### src/rtl/image_downsample_2x.sv
// 2x image downsampler: reads 2x2 source blocks (or just the top-left pixel) from an
// external memory with fixed read latency and writes one output pixel per block in raster order.
module image_downsample_2x #(
  parameter int BIT_DEPTH    = 8,
  parameter int OLD_WIDTH    = 64,
  parameter int OLD_HEIGHT   = 64,
  parameter int READ_LATENCY = 2
) (
  input  logic                                             clk_in,
  input  logic                                             rst_in,
  input  logic                                             start_in,
  input  logic                                             mode_in,
  output logic [$clog2(OLD_WIDTH*OLD_HEIGHT)-1:0]          ext_read_addr,
  output logic                                             ext_read_addr_valid,
  input  logic [BIT_DEPTH-1:0]                             ext_pixel_in,
  output logic [$clog2(OLD_WIDTH/2*OLD_HEIGHT/2)-1:0]      ext_write_addr,
  output logic                                             ext_write_valid,
  output logic [BIT_DEPTH-1:0]                             ext_pixel_out,
  output logic                                             busy_out,
  output logic                                             resize_done
);

  localparam int RA = $clog2(OLD_WIDTH*OLD_HEIGHT);
  localparam int WA = $clog2(OLD_WIDTH/2*OLD_HEIGHT/2);
  localparam int SW = BIT_DEPTH + 2;

  typedef enum logic [2:0] {
    S_IDLE  = 3'd0,
    S_READ  = 3'd1,
    S_WAIT  = 3'd2,
    S_WRITE = 3'd3,
    S_DONE  = 3'd4
  } state_t;

  state_t                    state_r;
  state_t                    state_s;
  logic                      mode_r;
  logic [RA-1:0]             x_r;
  logic [RA-1:0]             y_r;
  logic [1:0]                phase_r;
  logic [15:0]               wait_cnt_r;
  logic [READ_LATENCY-1:0]   vpipe_r;
  logic [SW-1:0]             sum_r;

  logic                      last_read_s;
  logic                      wait_done_s;
  logic                      last_x_s;
  logic                      last_y_s;
  logic [RA-1:0]             nx_s;
  logic [RA-1:0]             ny_s;
  logic                      capture_s;
  logic [SW-1:0]             sum_next_s;
  logic [SW-1:0]             rounded_s;
  logic [BIT_DEPTH-1:0]      result_s;

  // Source address of one of the four taps of the 2x2 block belonging to output (cx, cy).
  function automatic logic [RA-1:0] src_addr(input logic [RA-1:0] cx,
                                             input logic [RA-1:0] cy,
                                             input logic [1:0]    ph);
    logic [RA-1:0] base;
    base = (cy * RA'(2*OLD_WIDTH)) + (cx << 1);
    case (ph)
      2'd0:    src_addr = base;
      2'd1:    src_addr = base + RA'(1);
      2'd2:    src_addr = base + RA'(OLD_WIDTH);
      2'd3:    src_addr = base + RA'(OLD_WIDTH + 1);
      default: src_addr = base;
    endcase
  endfunction

  // Datapath decode: sequencing flags, next coordinates and the pixel about to be written.
  always_comb begin
    last_read_s = mode_r ? (phase_r == 2'd3) : 1'b1;
    wait_done_s = (wait_cnt_r == 16'(READ_LATENCY - 1));
    last_x_s    = (x_r == RA'(OLD_WIDTH/2 - 1));
    last_y_s    = (y_r == RA'(OLD_HEIGHT/2 - 1));
    if (last_x_s) begin
      nx_s = {RA{1'b0}};
      ny_s = y_r + RA'(1);
    end else begin
      nx_s = x_r + RA'(1);
      ny_s = y_r;
    end
    // A sample lands exactly READ_LATENCY cycles after its address was issued.
    capture_s  = vpipe_r[READ_LATENCY-1];
    sum_next_s = sum_r + (capture_s ? {2'b00, ext_pixel_in} : {SW{1'b0}});
    rounded_s  = sum_next_s + SW'(2);
    if (mode_r) begin
      result_s = BIT_DEPTH'(rounded_s >> 2);
    end else begin
      result_s = BIT_DEPTH'(sum_next_s);
    end
  end

  // Next-state logic of the frame sequencer.
  always_comb begin
    state_s = state_r;
    case (state_r)
      S_IDLE:  if (start_in) state_s = S_READ; else state_s = S_IDLE;
      S_READ:  if (last_read_s) state_s = S_WAIT; else state_s = S_READ;
      S_WAIT:  if (wait_done_s) state_s = S_WRITE; else state_s = S_WAIT;
      S_WRITE: if (last_x_s && last_y_s) state_s = S_DONE; else state_s = S_READ;
      S_DONE:  state_s = S_IDLE;
      default: state_s = S_IDLE;
    endcase
  end

  // State register.
  always_ff @(posedge clk_in) begin
    if (rst_in) begin
      state_r <= S_IDLE;
    end else begin
      state_r <= state_s;
    end
  end

  // Datapath and registered outputs; reset also flushes reads still in flight.
  always_ff @(posedge clk_in) begin
    if (rst_in) begin
      mode_r              <= 1'b0;
      x_r                 <= {RA{1'b0}};
      y_r                 <= {RA{1'b0}};
      phase_r             <= 2'd0;
      wait_cnt_r          <= 16'd0;
      vpipe_r             <= {READ_LATENCY{1'b0}};
      sum_r               <= {SW{1'b0}};
      ext_read_addr       <= {RA{1'b0}};
      ext_read_addr_valid <= 1'b0;
      ext_write_addr      <= {WA{1'b0}};
      ext_write_valid     <= 1'b0;
      ext_pixel_out       <= {BIT_DEPTH{1'b0}};
      busy_out            <= 1'b0;
      resize_done         <= 1'b0;
    end else begin
      for (int i = READ_LATENCY - 1; i > 0; i--) begin
        vpipe_r[i] <= vpipe_r[i-1];
      end
      vpipe_r[0] <= ext_read_addr_valid;
      case (state_r)
        S_IDLE: begin
          if (start_in) begin
            mode_r              <= mode_in;
            x_r                 <= {RA{1'b0}};
            y_r                 <= {RA{1'b0}};
            phase_r             <= 2'd0;
            sum_r               <= {SW{1'b0}};
            busy_out            <= 1'b1;
            ext_read_addr_valid <= 1'b1;
            ext_read_addr       <= src_addr({RA{1'b0}}, {RA{1'b0}}, 2'd0);
          end
        end
        S_READ: begin
          sum_r <= sum_next_s;
          if (last_read_s) begin
            ext_read_addr_valid <= 1'b0;
            wait_cnt_r          <= 16'd0;
          end else begin
            phase_r       <= phase_r + 2'd1;
            ext_read_addr <= src_addr(x_r, y_r, phase_r + 2'd1);
          end
        end
        S_WAIT: begin
          sum_r      <= sum_next_s;
          wait_cnt_r <= wait_cnt_r + 16'd1;
          // Present the result during the WRITE cycle itself, folding in the final sample.
          if (wait_done_s) begin
            ext_write_valid <= 1'b1;
            ext_write_addr  <= WA'(y_r * RA'(OLD_WIDTH/2) + x_r);
            ext_pixel_out   <= result_s;
          end
        end
        S_WRITE: begin
          ext_write_valid <= 1'b0;
          sum_r           <= {SW{1'b0}};
          x_r             <= nx_s;
          y_r             <= ny_s;
          phase_r         <= 2'd0;
          if (last_x_s && last_y_s) begin
            busy_out    <= 1'b0;
            resize_done <= 1'b1;
          end else begin
            ext_read_addr_valid <= 1'b1;
            ext_read_addr       <= src_addr(nx_s, ny_s, 2'd0);
          end
        end
        S_DONE: begin
          resize_done <= 1'b0;
        end
        default: begin
          resize_done <= 1'b0;
        end
      endcase
    end
  end

endmodule

### config.mk
export PLATFORM = ihp-sg13g2
export DESIGN_NAME = image_downsample_2x
export DESIGN_NICKNAME = d
export VERILOG_FILES = /design/src/rtl/image_downsample_2x.sv
export SDC_FILE = /design/constraint.sdc
export NUM_CORES = 1
export LEC_CHECK = 0
export BUFFER_PORTS_ARGS = -buffer_cell sg13g2_buf_1
export CORE_MARGIN = 25
export CORE_UTILIZATION = 30
export DETAILED_ROUTE_END_ITERATION = 10
export SYNTH_ARGS = -nofsm -noshare
export SYNTH_HDL_FRONTEND = slang
export SYNTH_SLANG_ARGS = --single-unit
### constraint.sdc
create_clock -name clk_in -period 1.8 [get_ports clk_in]
set_clock_uncertainty 0.1 [all_clocks]
set_input_delay 0.36 -clock clk_in [delete_from_list [all_inputs] [get_ports clk_in]]
set_output_delay 0.36 -clock clk_in [all_outputs]
set_load 0.02 [all_outputs]
======== Yosys cells after proc, flatten, opt, wreduce, memory -nomap -nowiden ========
Cells that the tools add are included.
cells by class
  add/sub/neg operators ................... 12
  multiply operators ...................... 0
  divide/modulo/power cells ............... 0
  order comparisons ....................... 0
  eq/ne operators ......................... 17
  shift operators ......................... 0
  mux-type cells .......................... 34
  bitwise gates (word level) .............. 1
  reductions and logical operators ........ 22
operators by type and width
  cell                   number
  $mux 12                5
  $pmux 12 s2            2
  $pmux 12 s4            1
  $add 12x1->12 const B  3
  $pmux 12 s3            1
  $pmux 16 s2            1
  $pmux 10 s3            1
  $add 12x12->12         2
  $add 12x7->12 const B  2
  $eq 12x5->1 const B    2
  $add 16x1->16 const B  1
  $eq 16x1->1 const B    1
  $mux 16                1
  $mux 8                 2
  $ne 2x2->1 const B     7
  $reduce_and 2->1       7
  $pmux 3 s4             1
  $add 10x10->10         1
  $add 10x2->10 const B  1
  $add 10x8->10          1
  $mux 10                1
  $mux 1                 9
  $reduce_and 3->1       3
  $reduce_and 4->1       2
  other kinds (18)       28
storage, ports and cells
  bits in registers ....................... 92
  bits in latches ......................... 0
  memory bits (writable) .................. 0
  bits in read-only memories .............. 0
  bits of input ports ..................... 12
  output and inout port bits .............. 34
  logic and storage cells ................. 102
  memories kept ........................... 0

======== Logic depth before layout (Yosys ltp) ========
Gate-level depths: netlist of run 1.
  depth in word-level cells ............... 5
  depth in mapped cells ................... 13
  gate-level depth less buffers ........... 9

======== Worst setup path before layout of run 1 ========
Ideal clock, no wire load.
  path type ............................... input-to-reg
  start ................................... input port ext_pixel_in[1]
  end ..................................... register ext_pixel_out[7]
  setup time .............................. 122 ps
  data arrival time ....................... 1730 ps
  data required time ...................... 1578 ps
  slack ................................... -152 ps
  cell stages on the path ................. 12
  path buffers ............................ 3
  cells stage by stage .................... a22oi_1 > buf_4 > o21ai_1 > buf_4 > a221oi_1 > buf_2 > xnor2_1 > o21ai_1 > nor4_2 > a221oi_1 > or4_1 > a21oi_2
between the ends
  cells in the longest elaborated chain, start to end .. 4
RTL lines
  what                    line  RTL
  start: declaration      15    input logic [BIT_DEPTH-1:0] ext_pixel_in,
  $mux 8 *                86    sum_next_s = sum_r + (capture_s ? {2'b00, ext_pixel_in} : {SW{1'b0}});
  $add 10x8->10 *         86
  $add 10x2->10           87    rounded_s = sum_next_s + SW'(2);
  $mux 8 *                88    if (mode_r) begin
  end signal: assignment  131   ext_pixel_out <= {BIT_DEPTH{1'b0}};
  end signal: assignment  169   ext_pixel_out <= result_s;
  end: declaration        18    output logic [BIT_DEPTH-1:0] ext_pixel_out,
Every way passes the cells marked *; elsewhere a longest branch is shown, timed or not.
A chain may end at the register's enable or synchronous reset.

======== Worst setup path in the final report of run 1 ========
  start ................................... register sum_r[1]
  end ..................................... register ext_pixel_out[5]
between the ends
  cells in the longest elaborated chain, start to end .. 3
RTL lines
  what                      line  RTL
  start: declaration        43    logic [SW-1:0] sum_r;
  start signal: assignment  126   sum_r <= {SW{1'b0}};
  start signal: assignment  146   sum_r <= {SW{1'b0}};
  start signal: assignment  153   sum_r <= sum_next_s;
  $add 10x8->10 *           86
  $add 10x2->10             87
  $mux 8 *                  88
Marked as above.

==> impl_results.md, run 1 <==
* DR DRC count at 0
* Die Width at 242.6 um
* Hold-fix buffers, CTS at 0
* Max H-tree Level at 4
* Worst setup path start: sum_r[1]
* Critical path cell sequence: a22oi_1 > buf_2 > nor4_1 > a221oi_1 > buf_1 > o21ai_1 > a21oi_1 > nor4_2 > buf_2 > buf_1 > nand2_2 > mux2_1 > a21oi_2
* Metal2 wire length at 12060 um
* Area delta synth->final at 22.35%
* WP data required at 1.88 ns
* Crit. End Element: register
* Syn_area_per_cell at 13.76 um2
* Area occupied by multi-input gates at 5895 um2
* Endpoints failing hold at 0
* Slowest Stage Delay on Critical Path at 0.19 ns
* Top_reg_cell synth: dfrbpq_1
* Metal4 WL at 564 um
* Crit path launch type: register
* WL Metal3 at 9908 um
* Vias in the first global route at 6045
* Worst slew margin at 89.46%
* Sequential share of the synthesized area at 40.49%
* Most common cell in the netlist: nor2_1
* Yosys cell types at 33
* Static Leak at 1473 nW
* Routed wire per std cell at 21.34 um
* Final core utilization at 37.53%
* Crit path DAT at 1.92 ns
* Post-synth top area share at 40.49%
* Outcome: complete, but fails checks
* Clock Sinks at 92
* Register area at 4516 um2
* Most frequent cells after synthesis: nor2_1 (102), dfrbpq_1 (92), a21oi_1 (88)
* Accumulated negative setup slack at -0.06424 ns
* Synth Warn # at 1
* Routed Antenna Nets at 0
* Share of cells above drive strength 1 at 5.777%
* Ant. Diodes at 0
* CTS clock-pin slew for the worst setup and hold paths at 0.03 ns
* Die area at 58870 um2
* Number of antenna violations at the first check in global routing at 0
* Final Setup Violations at 2
* R2r endpoint: ext_pixel_out[5]
* Max-Cap Viols at 0
* DP HPWL at 17920 um
* Fillers at 2328
* CP endpoint: ext_pixel_out[5]
* Worst-Margin Slew at 0.2642 ns
* PD cells at 381.2 nW/um2
* DRT Pass-1 Iters at 5
* Congestion Overflow GR at 0
* Flop and latch count out of synthesis at 92
* Cell taking the most area after synthesis: dfrbpq_1
* Failing checks: max-fanout violations, negative setup slack
* 1st-iter DRT viols at 242
* RSZ-0062 raised after global routing: yes
* Highest metal used: Metal4
* Post-route minimum period at 1.834 ns
* Slew Viols, Final at 0
* Synth Instances at 809
* R2R cell count at 13
* Total track usage at 5.107%
* Vias at 6068
* Num rows at 50
* CP max FO at 6
* Nets at 1066
* Final wirelength at 22540 um
* # Taps at 0
* Core footprint at 36290 um2
* Fmax at 545.2 MHz
* Final period util at 101.9%
* Max Buffers Root-to-Sink at 2
* CTS root buf: buf_8
* GP Congestion at 0.5051
* Worst r2r src: sum_r[1]
* Largest net degree at the start of global routing at 17
* Synth area leaders: dfrbpq_1 (40%), a21oi_1 (7.2%), nor2_1 (6.7%)
* Buffers on Ports at 45
* Vias per cell at 5.746
* Critical Path Slowest Stage Cell: dfrbpq_2
* First-pass GRT wire length at 36170 um
* Inserted Clock Buffers at 17
* Initial Util at 30.67%
* Max-fanout violation count at 1
* Peak supply drop at 6371 uV
* Critical path class: register to register
* Worst setup margin at -0.03411 ns
* Hold Path Class: register to register
* Die height at 242.6 um
* Synth Cell Area at 11130 um2
* Clock insertion delay at the later pin of the skew report at 0.30 ns
* Dpl ws at -0.2787 ns
* IO Pins at 46
* CTS tree: built
* R2R Setup Slk at -0.03 ns
* Total power at 5.191 mW
## repair_timing
item | in CTS | in global routing
setup buffers | 6 | 17
pin swaps | 5 | 27
resized for setup | 3 | 19
setup endpoints to repair | 4 | 17
hold endpoints to repair | 0 | 0
## area by class of cell
cell class,instances,share of cell area (%)
inverter,35,1.399
clock buffer,17,5.502
timing repair buffer,208,11.59
multi-input combinational,608,43.29
clock inverter,4,0.1599
tie,92,4.903
sequential,92,33.16
## report_power, final
group / internal, mW / switching (mW) / total (mW)
Combinational: 0.125 / 0.260 / 0.385
Sequential: 2.81 / 0.0175 / 2.83
Clock: 1.34 / 0.640 / 1.98
## routing by layer
layer / up-vias / track usage [%]
Metal2: 2733 / 12.64
Metal1: 3237 / -
Metal3: 98 / 8.214
Metal5: - / 0
Metal4: 0 / 0.02966
## cell families after synthesis
family          Yosys count  synth area share, %
compound gates          206                18.33
xor+xnor                 45                5.869
buf+inv                 108                7.075
flops                    92                40.49
mux                       5               0.8151
other cells               1              0.06521
simple gates            352                27.35
## sequential cells by signal, summed over array words and instances, names as in the netlist, 2 cells and up
| signal | flops |
|---|---|
| ext_pixel_out | 8 |
| sum_r | 10 |
| phase_r | 2 |
| state_r | 3 |
| x_r | 12 |
| ext_read_addr | 12 |
| ext_write_addr | 10 |
| vpipe_r | 2 |
| wait_cnt_r | 16 |
| y_r | 12 |
## placed cells by master (no fill, tap or decap), drive strengths merged, types with 13 or more instances in the layout
| master | synthesis | final |
|---|---|---|
| and2 | 25 | 25 |
| nand2 | 83 | 83 |
| tiehi | 1 | 92 |
| a21o | 13 | 13 |
| a21oi | 89 | 89 |
| buf | 73 | 225 |
| nand3 | 33 | 33 |
| xnor2 | 33 | 33 |
| a22oi | 33 | 33 |
| nor2 | 102 | 102 |
| inv | 35 | 39 |
| nor3 | 28 | 28 |
| dfrbpq | 92 | 92 |
| o21ai | 60 | 60 |
## worst min path at each step
| stage | startpoint | end | slack, ns | cells past startpoint |
|---|---|---|---|---|
| floorplan | vpipe_r[0] | vpipe_r[1] | 0.15 | 1 |
| global placement | vpipe_r[0] | vpipe_r[1] | 0.15 | 1 |
| detailed placement | vpipe_r[0] | vpipe_r[1] | 0.15 | 1 |
| CTS | vpipe_r[0] | vpipe_r[1] | 0.16 | 1 |
| global route | vpipe_r[0] | vpipe_r[1] | 0.17 | 1 |
| finish | vpipe_r[0] | vpipe_r[1] | 0.16 | 1 |
## critical path: cells and delay by family (launching register included)
kind | cells | cell delay, ns
AO/OA/AOI/OAI | 5 | 0.50
buffers and inverters | 4 | 0.44
flip-flops | 1 | 0.19
multiplexers | 1 | 0.14
AND/OR/NAND/NOR | 3 | 0.35
## metrics by stage
step / hold WS, ns / cell area (um2) / std cells
after global placement: 0.1496 / 12610 / 1013
after floorplan: 0.1464 / 11800 / 900
final: 0.1608 / 13620 / 1056
after CTS: 0.1631 / 13440 / 1040
after detailed placement: 0.1512 / 12610 / 1013
after global routing: 0.1669 / 13620 / 1056
Power figures use the tool's default switching activity.
==> run 2: changes to the inputs <==
--- a/config.mk
+++ b/config.mk
@@ -9,6 +9,8 @@
 export CORE_MARGIN = 25
 export CORE_UTILIZATION = 30
 export DETAILED_ROUTE_END_ITERATION = 10
+export RECOVER_POWER = 50
+export REMOVE_ABC_BUFFERS = 1
 export SYNTH_ARGS = -nofsm -noshare
 export SYNTH_HDL_FRONTEND = slang
 export SYNTH_SLANG_ARGS = --single-unit
==> run 2 against run 1 <==
The run still ends with max-fanout violations, negative setup slack unresolved. Power is essentially flat. Sequential power about the same. Combinational power rose by 3%. First-iteration DRC count rose by 18%. Die area unchanged. Hold slack got worse by 0.0022 ns. Sequential cell count did not move. Global-route usage rose by 0.32 points. Critical endpoint unchanged. Highest routed layer unchanged.
==> impl_results.md, run 2 (synthesis results as in run 1) <==
* Crit. End Element: register
* Worst-Margin Slew at 0.3452 ns (+0.08100 ns)
* WL Metal3 at 10110 um (+2.1%)
* Worst setup margin at -0.09730 ns (-0.06319 ns)
* Num rows at 50 (unchanged)
* Final std cells w/o fill at 1064 (+0.76%)
* Power Internal at 4.273 mW (about the same)
* Routed wire per std cell at 22.35 um (+4.7%)
* Cell family with most CP delay: compound AO/OA/AOI/OAI gates
* Final period util at 105.4% (+3.5 points)
* Fmax at 527.1 MHz (-3.3%)
* Most common cell after layout, fill and taps aside: buf_1
* Clock insertion delay at the later pin of the skew report at 0.30 ns (about the same)
* Total track usage at 5.430% (+0.32 points)
* Failing checks: max-fanout violations, negative setup slack
* GR peak layer: Metal2
* Biggest register: wait_cnt_r
* Ant. Diodes at 0 (unchanged)
* Nets at 1074 (+0.75%)
* CP max FO at 4 (-2)
* CTS root buf: buf_8
* Die area at 58870 um2 (unchanged)
* Total power at 5.189 mW (about the same)
* Vias per cell at 5.758 (+0.20%)
* Max H-tree Level at 4 (unchanged)
* WHS Path Cells at 1 (unchanged)
* Placed insts at 1021 (+0.79%)
* R2R cell count at 12 (-1)
* HP Start: vpipe_r[0]
* Worst Hold End: vpipe_r[1]
* CTS tree: built
* Crit path launch type: register
* Power share of the clock group at 37.9% (-0.2 points)
* Congestion Overflow GR at 0 (unchanged)
* Core footprint at 36290 um2 (unchanged)
* WP buf/inv at 3 (-1)
* Logic pwr share at 7.6% (+0.2 points)
* DR DRC count at 0 (unchanged)
* Metal2 Usage GRT at 13.93% (+1.3 points)
* Outcome: complete, but fails checks
* # Taps at 0 (unchanged)
* GP Congestion at 0.4892 (-3.1%)
* Max-fanout violation count at 1 (unchanged)
* Final wirelength at 23780 um (+5.5%)
* First-pass GRT wire length at 37630 um (+4.0%)
* Max Buffers Root-to-Sink at 2 (unchanged)
* Switching part of the total at 17.62% (-0.061 points)
* PD cells at 378.9 nW/um2 (-0.60%)
* Post-route minimum period at 1.897 ns (+0.06319 ns)
* Slowest Stage Delay on Critical Path at 0.21 ns (+0.02 ns)
* Vias at 6126 (+0.96%)
* CTS clock-pin slew for the worst setup and hold paths at 0.03 ns (about the same)
* Area delta synth->final at 23.03%
* Share of cells above drive strength 1 at 5.545% (-0.23 points)
* R2R Setup Slk at -0.1 ns (-0.06 ns)
* Most frequent cells in the layout: buf_1 (191), nor2_1 (100), tiehi (92)
* Worst setup path start: sum_r[1]
* Static Leak at 1456 nW (-1.1%)
* DRT Pass-1 Iters at 5 (unchanged)
* Critical path cell sequence: a22oi_1 > buf_1 > buf_8 > or2_1 > nand4_1 > a221oi_1 > o21ai_1 > nor4_2 > buf_2 > nand2_1 > mux2_1 > a21oi_1
* Die height at 242.6 um (unchanged)
* Max-Cap Viols at 0 (unchanged)
* IO Pins at 46 (unchanged)
* Worst slew margin at 86.23% (-3.2 points)
* Metal4 WL at 499 um (-12%)
* Endpoints failing hold at 0 (unchanged)
* Routed Antenna Nets at 0 (unchanged)
* Hold-fix buffers, CTS at 0 (unchanged)
* Vias in the first global route at 5990 (-0.91%)
* Die Width at 242.6 um (unchanged)
* Critical Path Slowest Stage Cell: a221oi_1
* RSZ-0062 raised after global routing: yes
* GRT Metal4 Usage at 0.03707% (+0.0074 points)
* WP data required at 1.88 ns (about the same)
* Buffers on Ports at 45 (unchanged)
* DP HPWL at 18570 um (+3.6%)
* Global Route Metal3 Usage at 8.342% (+0.13 points)
* Max FFs per register at 16 (unchanged)
* Initial Util at 30.67% (unchanged)
* Crit path DAT at 1.97 ns (+0.05 ns)
* Part of the power in registers at 54.4% (about the same)
* Inserted Clock Buffers at 17 (unchanged)
* Number of antenna violations at the first check in global routing at 0 (unchanged)
* Worst r2r src: sum_r[1]
* Hold Path Class: register to register
* R2r endpoint: ext_pixel_out[5]
* Clock Sinks at 92 (unchanged)
* Largest net degree at the start of global routing at 17 (unchanged)
* Final Setup Violations at 6 (+4)
* 1st-iter DRT viols at 286 (+18%)
* Peak supply drop at 6631 uV (+4.1%)
* Switching pwr at 0.9142 mW (-0.38%)
* Metal2 wire length at 13170 um (+9.2%)
* Slew Viols, Final at 0 (unchanged)
* Critical path class: register to register
* Dpl ws at -0.3151 ns (-0.03646 ns)
[run 2: worst max-delay path by stage]
stage | endpoint | slack (ns) | cells past startpoint
after global placement | ext_pixel_out[7] | -0.27 | 14
after global routing | ext_pixel_out[6] | -0.25 | 13
after CTS | sum_r[9] | -0.02 | 13
after floorplan | ext_pixel_out[7] | -0.34 | 9
after detailed placement | ext_pixel_out[7] | -0.32 | 14
final | ext_pixel_out[5] | -0.1 | 12
[run 2: power by group through the flow]
stage | logic [mW] | clock network (mW) | registers (mW)
6_report | 0.395 | 1.97 | 2.82
5_1_grt | 0.443 | 2.09 | 2.83
4_1_cts | 0.384 | 2.01 | 2.82
3_5_place_dp | 0.378 | 0 | 2.85
3_3_place_gp | 0.375 | 0 | 2.85
2_1_floorplan | 0.195 | 0 | 2.86
[run 2: worst register-to-register path, stage delays in order, from the launching register on]
cell,delay [ns]
dfrbpq_2,0.18
a22oi_1,0.12
buf_1,0.12
buf_8,0.08
or2_1,0.09
nand4_1,0.12
a221oi_1,0.21
o21ai_1,0.14
nor4_2,0.20
buf_2,0.14
nand2_1,0.09
mux2_1,0.14
a21oi_1,0.06
[run 2: layout make-up]
| type | count | area (um2) |
|---|---|---|
| tie cells | 92 | 667.7 |
| multi-input cells | 608 | 5893 |
| flip-flops and latches | 92 | 4511 |
| fillers | 2390 | 22590 |
| clock buffers | 17 | 749.3 |
| inverters | 35 | 190.5 |
| clock inverters | 4 | 21.77 |
| repair buffers | 216 | 1662 |
[run 2: metal layers]
metal	up-vias	share of wire [%]
Metal4	0	2.1
Metal3	110	43
Metal5	-	0
Metal2	2752	55
Metal1	3264	-
[run 2: repair_timing]
item	in CTS	in global routing
setup buffers	9	16
setup endpoints to repair	5	23
hold endpoints to repair	0	0
pin swaps	8	30
gates resized for setup	6	21
[run 2: stage by stage]
step                TNS (ns)  hold slack [ns]  util [%]  area, um2
floorplan             -4.131           0.1432         -      11190
global placement      -1.967           0.1486     34.83      12640
detailed placement    -2.330           0.1529     34.83      12640
CTS                 -0.05576           0.1610     37.16      13480
global route          -2.073           0.1670     37.74      13700
finish               -0.4800           0.1585     37.74      13700
==> run 3: changes to the inputs <==
--- a/config.mk
+++ b/config.mk
@@ -7,10 +7,11 @@
 export LEC_CHECK = 0
 export BUFFER_PORTS_ARGS = -buffer_cell sg13g2_buf_1
 export CORE_MARGIN = 25
-export CORE_UTILIZATION = 30
+export CORE_UTILIZATION = 50
+export CTS_BUF_LIST = sg13g2_buf_8
 export DETAILED_ROUTE_END_ITERATION = 10
+export PLACE_DENSITY = 0.72
 export RECOVER_POWER = 50
-export REMOVE_ABC_BUFFERS = 1
 export SYNTH_ARGS = -nofsm -noshare
 export SYNTH_HDL_FRONTEND = slang
 export SYNTH_SLANG_ARGS = --single-unit
==> run 3 against run 2 <==
The run still ends with max-fanout violations, negative setup slack unresolved. Sequential share of layout area increased by 1.3 points. Count of clock-buffer cells in the layout unchanged. Cell area decreased by 3.9%. Die area is 33% lower. Register-to-register slack improved by 0.08 ns. Worst setup slack gained 0.058 ns. Critical path type is now input pin to register. Highest routed layer unchanged.
==> impl_results.md, run 3 (synthesis results as in run 1) <==
* Switching part of the total at 17.80% (+0.18 points)
* Metal2 wire length at 10770 um (-18%)
* Worst-Margin Slew at 0.2867 ns (-0.05845 ns)
* Worst Hold End: vpipe_r[1]
* Post-route minimum period at 1.839 ns (-0.05820 ns)
* Slew Viols, Final at 0 (unchanged)
* Failing checks: max-fanout violations, negative setup slack
* Ant. Diodes at 0 (unchanged)
* Hold Path Class: register to register
* Clock Sinks at 92 (unchanged)
* Vias per cell at 5.674 (-1.4%)
* Crit. End Element: register
* CTS tree: built
* HP Start: vpipe_r[0]
* Outcome: complete, but fails checks
* Congestion Overflow GR at 0 (unchanged)
* Crit path DAT at 1.85 ns (-0.12 ns)
* Slowest Stage Delay on Critical Path at 0.19 ns (-0.02 ns)
* DR DRC count at 0 (unchanged)
* Worst setup margin at -0.03910 ns (+0.05820 ns)
* Placed instance area at 12550 um2 (-0.69%)
* Final std cells w/o fill at 1041 (-2.2%)
* 1st-iter DRT viols at 283 (-1.0%)
* Biggest register: wait_cnt_r
* Crit path launch type: input pin
* Fmax at 543.7 MHz (+3.2%)
* Placed insts at 1008 (-1.3%)
* Critical path cell sequence: buf_1 > buf_1 > o21ai_1 > buf_1 > nor4_2 > a221oi_1 > buf_2 > nand2_1 > and3_1 > nor4_2 > buf_2 > a221oi_1 > or4_1 > a21oi_2
* Metal4 WL at 599 um (+20%)
* R2R Setup Slk at -0.02 ns (+0.08 ns)
* Core footprint at 21870 um2 (-40%)
* Max H-tree Level at 4 (unchanged)
* Largest net degree at the start of global routing at 17 (unchanged)
* CTS clock-pin slew for the worst setup and hold paths at 0.03 ns (about the same)
* Die Width at 199.2 um (-18%)
* IO Pins at 46 (unchanged)
* Most frequent cells in the layout: buf_1 (175), nor2_1 (101), tiehi (92)
* Worst r2r src: sum_r[1]
* Vias in the first global route at 5835 (-2.6%)
* Worst slew margin at 88.56% (+2.3 points)
* Final wirelength at 21120 um (-11%)
* Critical Path Slowest Stage Cell: or4_1
* Max Buffers Root-to-Sink at 2 (unchanged)
* Final Setup Violations at 2 (-4)
* Critical path class: input pin to register
* Total track usage at 7.294% (+1.9 points)
* First-pass GRT wire length at 34380 um (-8.6%)
* Number of antenna violations at the first check in global routing at 0 (unchanged)
* Routed Antenna Nets at 0 (unchanged)
* Static Leak at 588.8 nW (-60%)
* Most common cell on crit path: buf_1
* R2R cell count at 13 (+1)
* Cell family with most CP delay: simple AND/OR/NAND/NOR gates
* Final period util at 102.2% (-3.2 points)
* WP data required at 1.81 ns (-0.07 ns)
* DP HPWL at 16610 um (-11%)
* Final Cell Area at 13160 um2 (-3.9%)
* Vias at 5907 (-3.6%)
* WHS Path Cells at 1 (unchanged)
* Die height at 199.2 um (-18%)
* Power share of the clock group at 27.5% (-10 points)
* Max FFs per register at 16 (unchanged)
* Max-fanout violation count at 1 (unchanged)
* # Taps at 0 (unchanged)
* Share of cells above drive strength 1 at 4.995% (-0.55 points)
* Inserted Clock Buffers at 17 (unchanged)
* Accumulated negative setup slack at -0.04061 ns (+0.4394 ns)
* Fillers at 1234 (-48%)
* CP max FO at 5 (+1)
* Buffers on Ports at 45 (unchanged)
* Area delta synth->final at 18.26%
* Power Internal at 3.625 mW (-15%)
* Switching pwr at 0.7850 mW (-14%)
* Die area at 39680 um2 (-33%)
* WP buf/inv at 5 (+2)
* Nets at 1051 (-2.1%)
* Num rows at 39 (-22%)
* Total power at 4.411 mW (-15%)
* DRT Pass-1 Iters at 5 (unchanged)
* Logic pwr share at 8.5% (+0.9 points)
* PD cells at 335.1 nW/um2 (-12%)
* Part of the power in registers at 64.0% (+9.6 points)
* CTS root buf: buf_8
* WL Metal3 at 9752 um (-3.6%)
* Endpoints failing hold at 0 (unchanged)
* Max-Cap Viols at 0 (unchanged)
* Clock insertion delay at the later pin of the skew report at 0.23 ns (-0.07 ns)
* Routed wire per std cell at 20.29 um (-9.2%)
* Initial Util at 50.91% (+20 points)
* Most common cell after layout, fill and taps aside: buf_1
* R2r endpoint: ext_pixel_out[7]
* GP Congestion at 0.5239 (+7.1%)
* Peak supply drop at 7933 uV (+20%)
* RSZ-0062 raised after global routing: yes
## run 3: final cells by class
class                      instances  area [um2]  share of cell area [%]
multi-input combinational        608        5886                   44.71
timing repair buffer             193        1482                   11.26
clock buffer                      17       401.0                   3.046
clock inverter                     4       21.77                  0.1654
sequential                        92        4512                   34.28
tie                               92       667.7                   5.072
inverter                          35       192.3                   1.461
## run 3: power groups by stage
stage | clock network [mW] | registers, mW | logic, mW
final | 1.21 | 2.82 | 0.375
after global routing | 1.32 | 2.83 | 0.423
after CTS | 1.25 | 2.82 | 0.368
after detailed placement | 0 | 2.85 | 0.365
after global placement | 0 | 2.85 | 0.361
after floorplan | 0 | 2.85 | 0.243
## run 3: repair_timing
action	CTS	global route
hold buffers	0	0
pin swaps	5	17
setup buffers	2	11
endpoints found under the setup margin	4	22
resized for setup	2	18
## run 3: per-stage QoR
stage	worst slack, ns	utilization [%]	hold slack (ns)
final	-0.03910	60.20	0.1577
after global routing	-0.1905	60.20	0.1788
after CTS	0.000007772	59.44	0.1605
after detailed placement	-0.3968	57.40	0.1517
after global placement	-0.3298	57.40	0.1474
after floorplan	-0.1289	-	0.1464
## run 3: worst max-delay path by stage
stage	startpoint	to	slack [ns]	cells after the start
floorplan	ext_pixel_in[1]	ext_pixel_out[7]	-0.13	12
detailed placement	ext_pixel_in[1]	ext_pixel_out[7]	-0.40	11
global placement	ext_pixel_in[1]	ext_pixel_out[7]	-0.33	11
global route	sum_r[1]	ext_pixel_out[7]	-0.19	12
CTS	sum_r[3]	ext_pixel_out[7]	0.000008	10
finish	ext_pixel_in[1]	ext_pixel_out[7]	-0.04	14
## run 3: layer usage
| layer | GRT usage [%] | share of wire, % | up-vias |
|---|---|---|---|
| Metal1 | - | - | 3207 |
| Metal2 | 17.41 | 51 | 2576 |
| Metal3 | 12.30 | 46 | 124 |
| Metal4 | 0 | 2.8 | 0 |
| Metal5 | 0 | 0 | - |
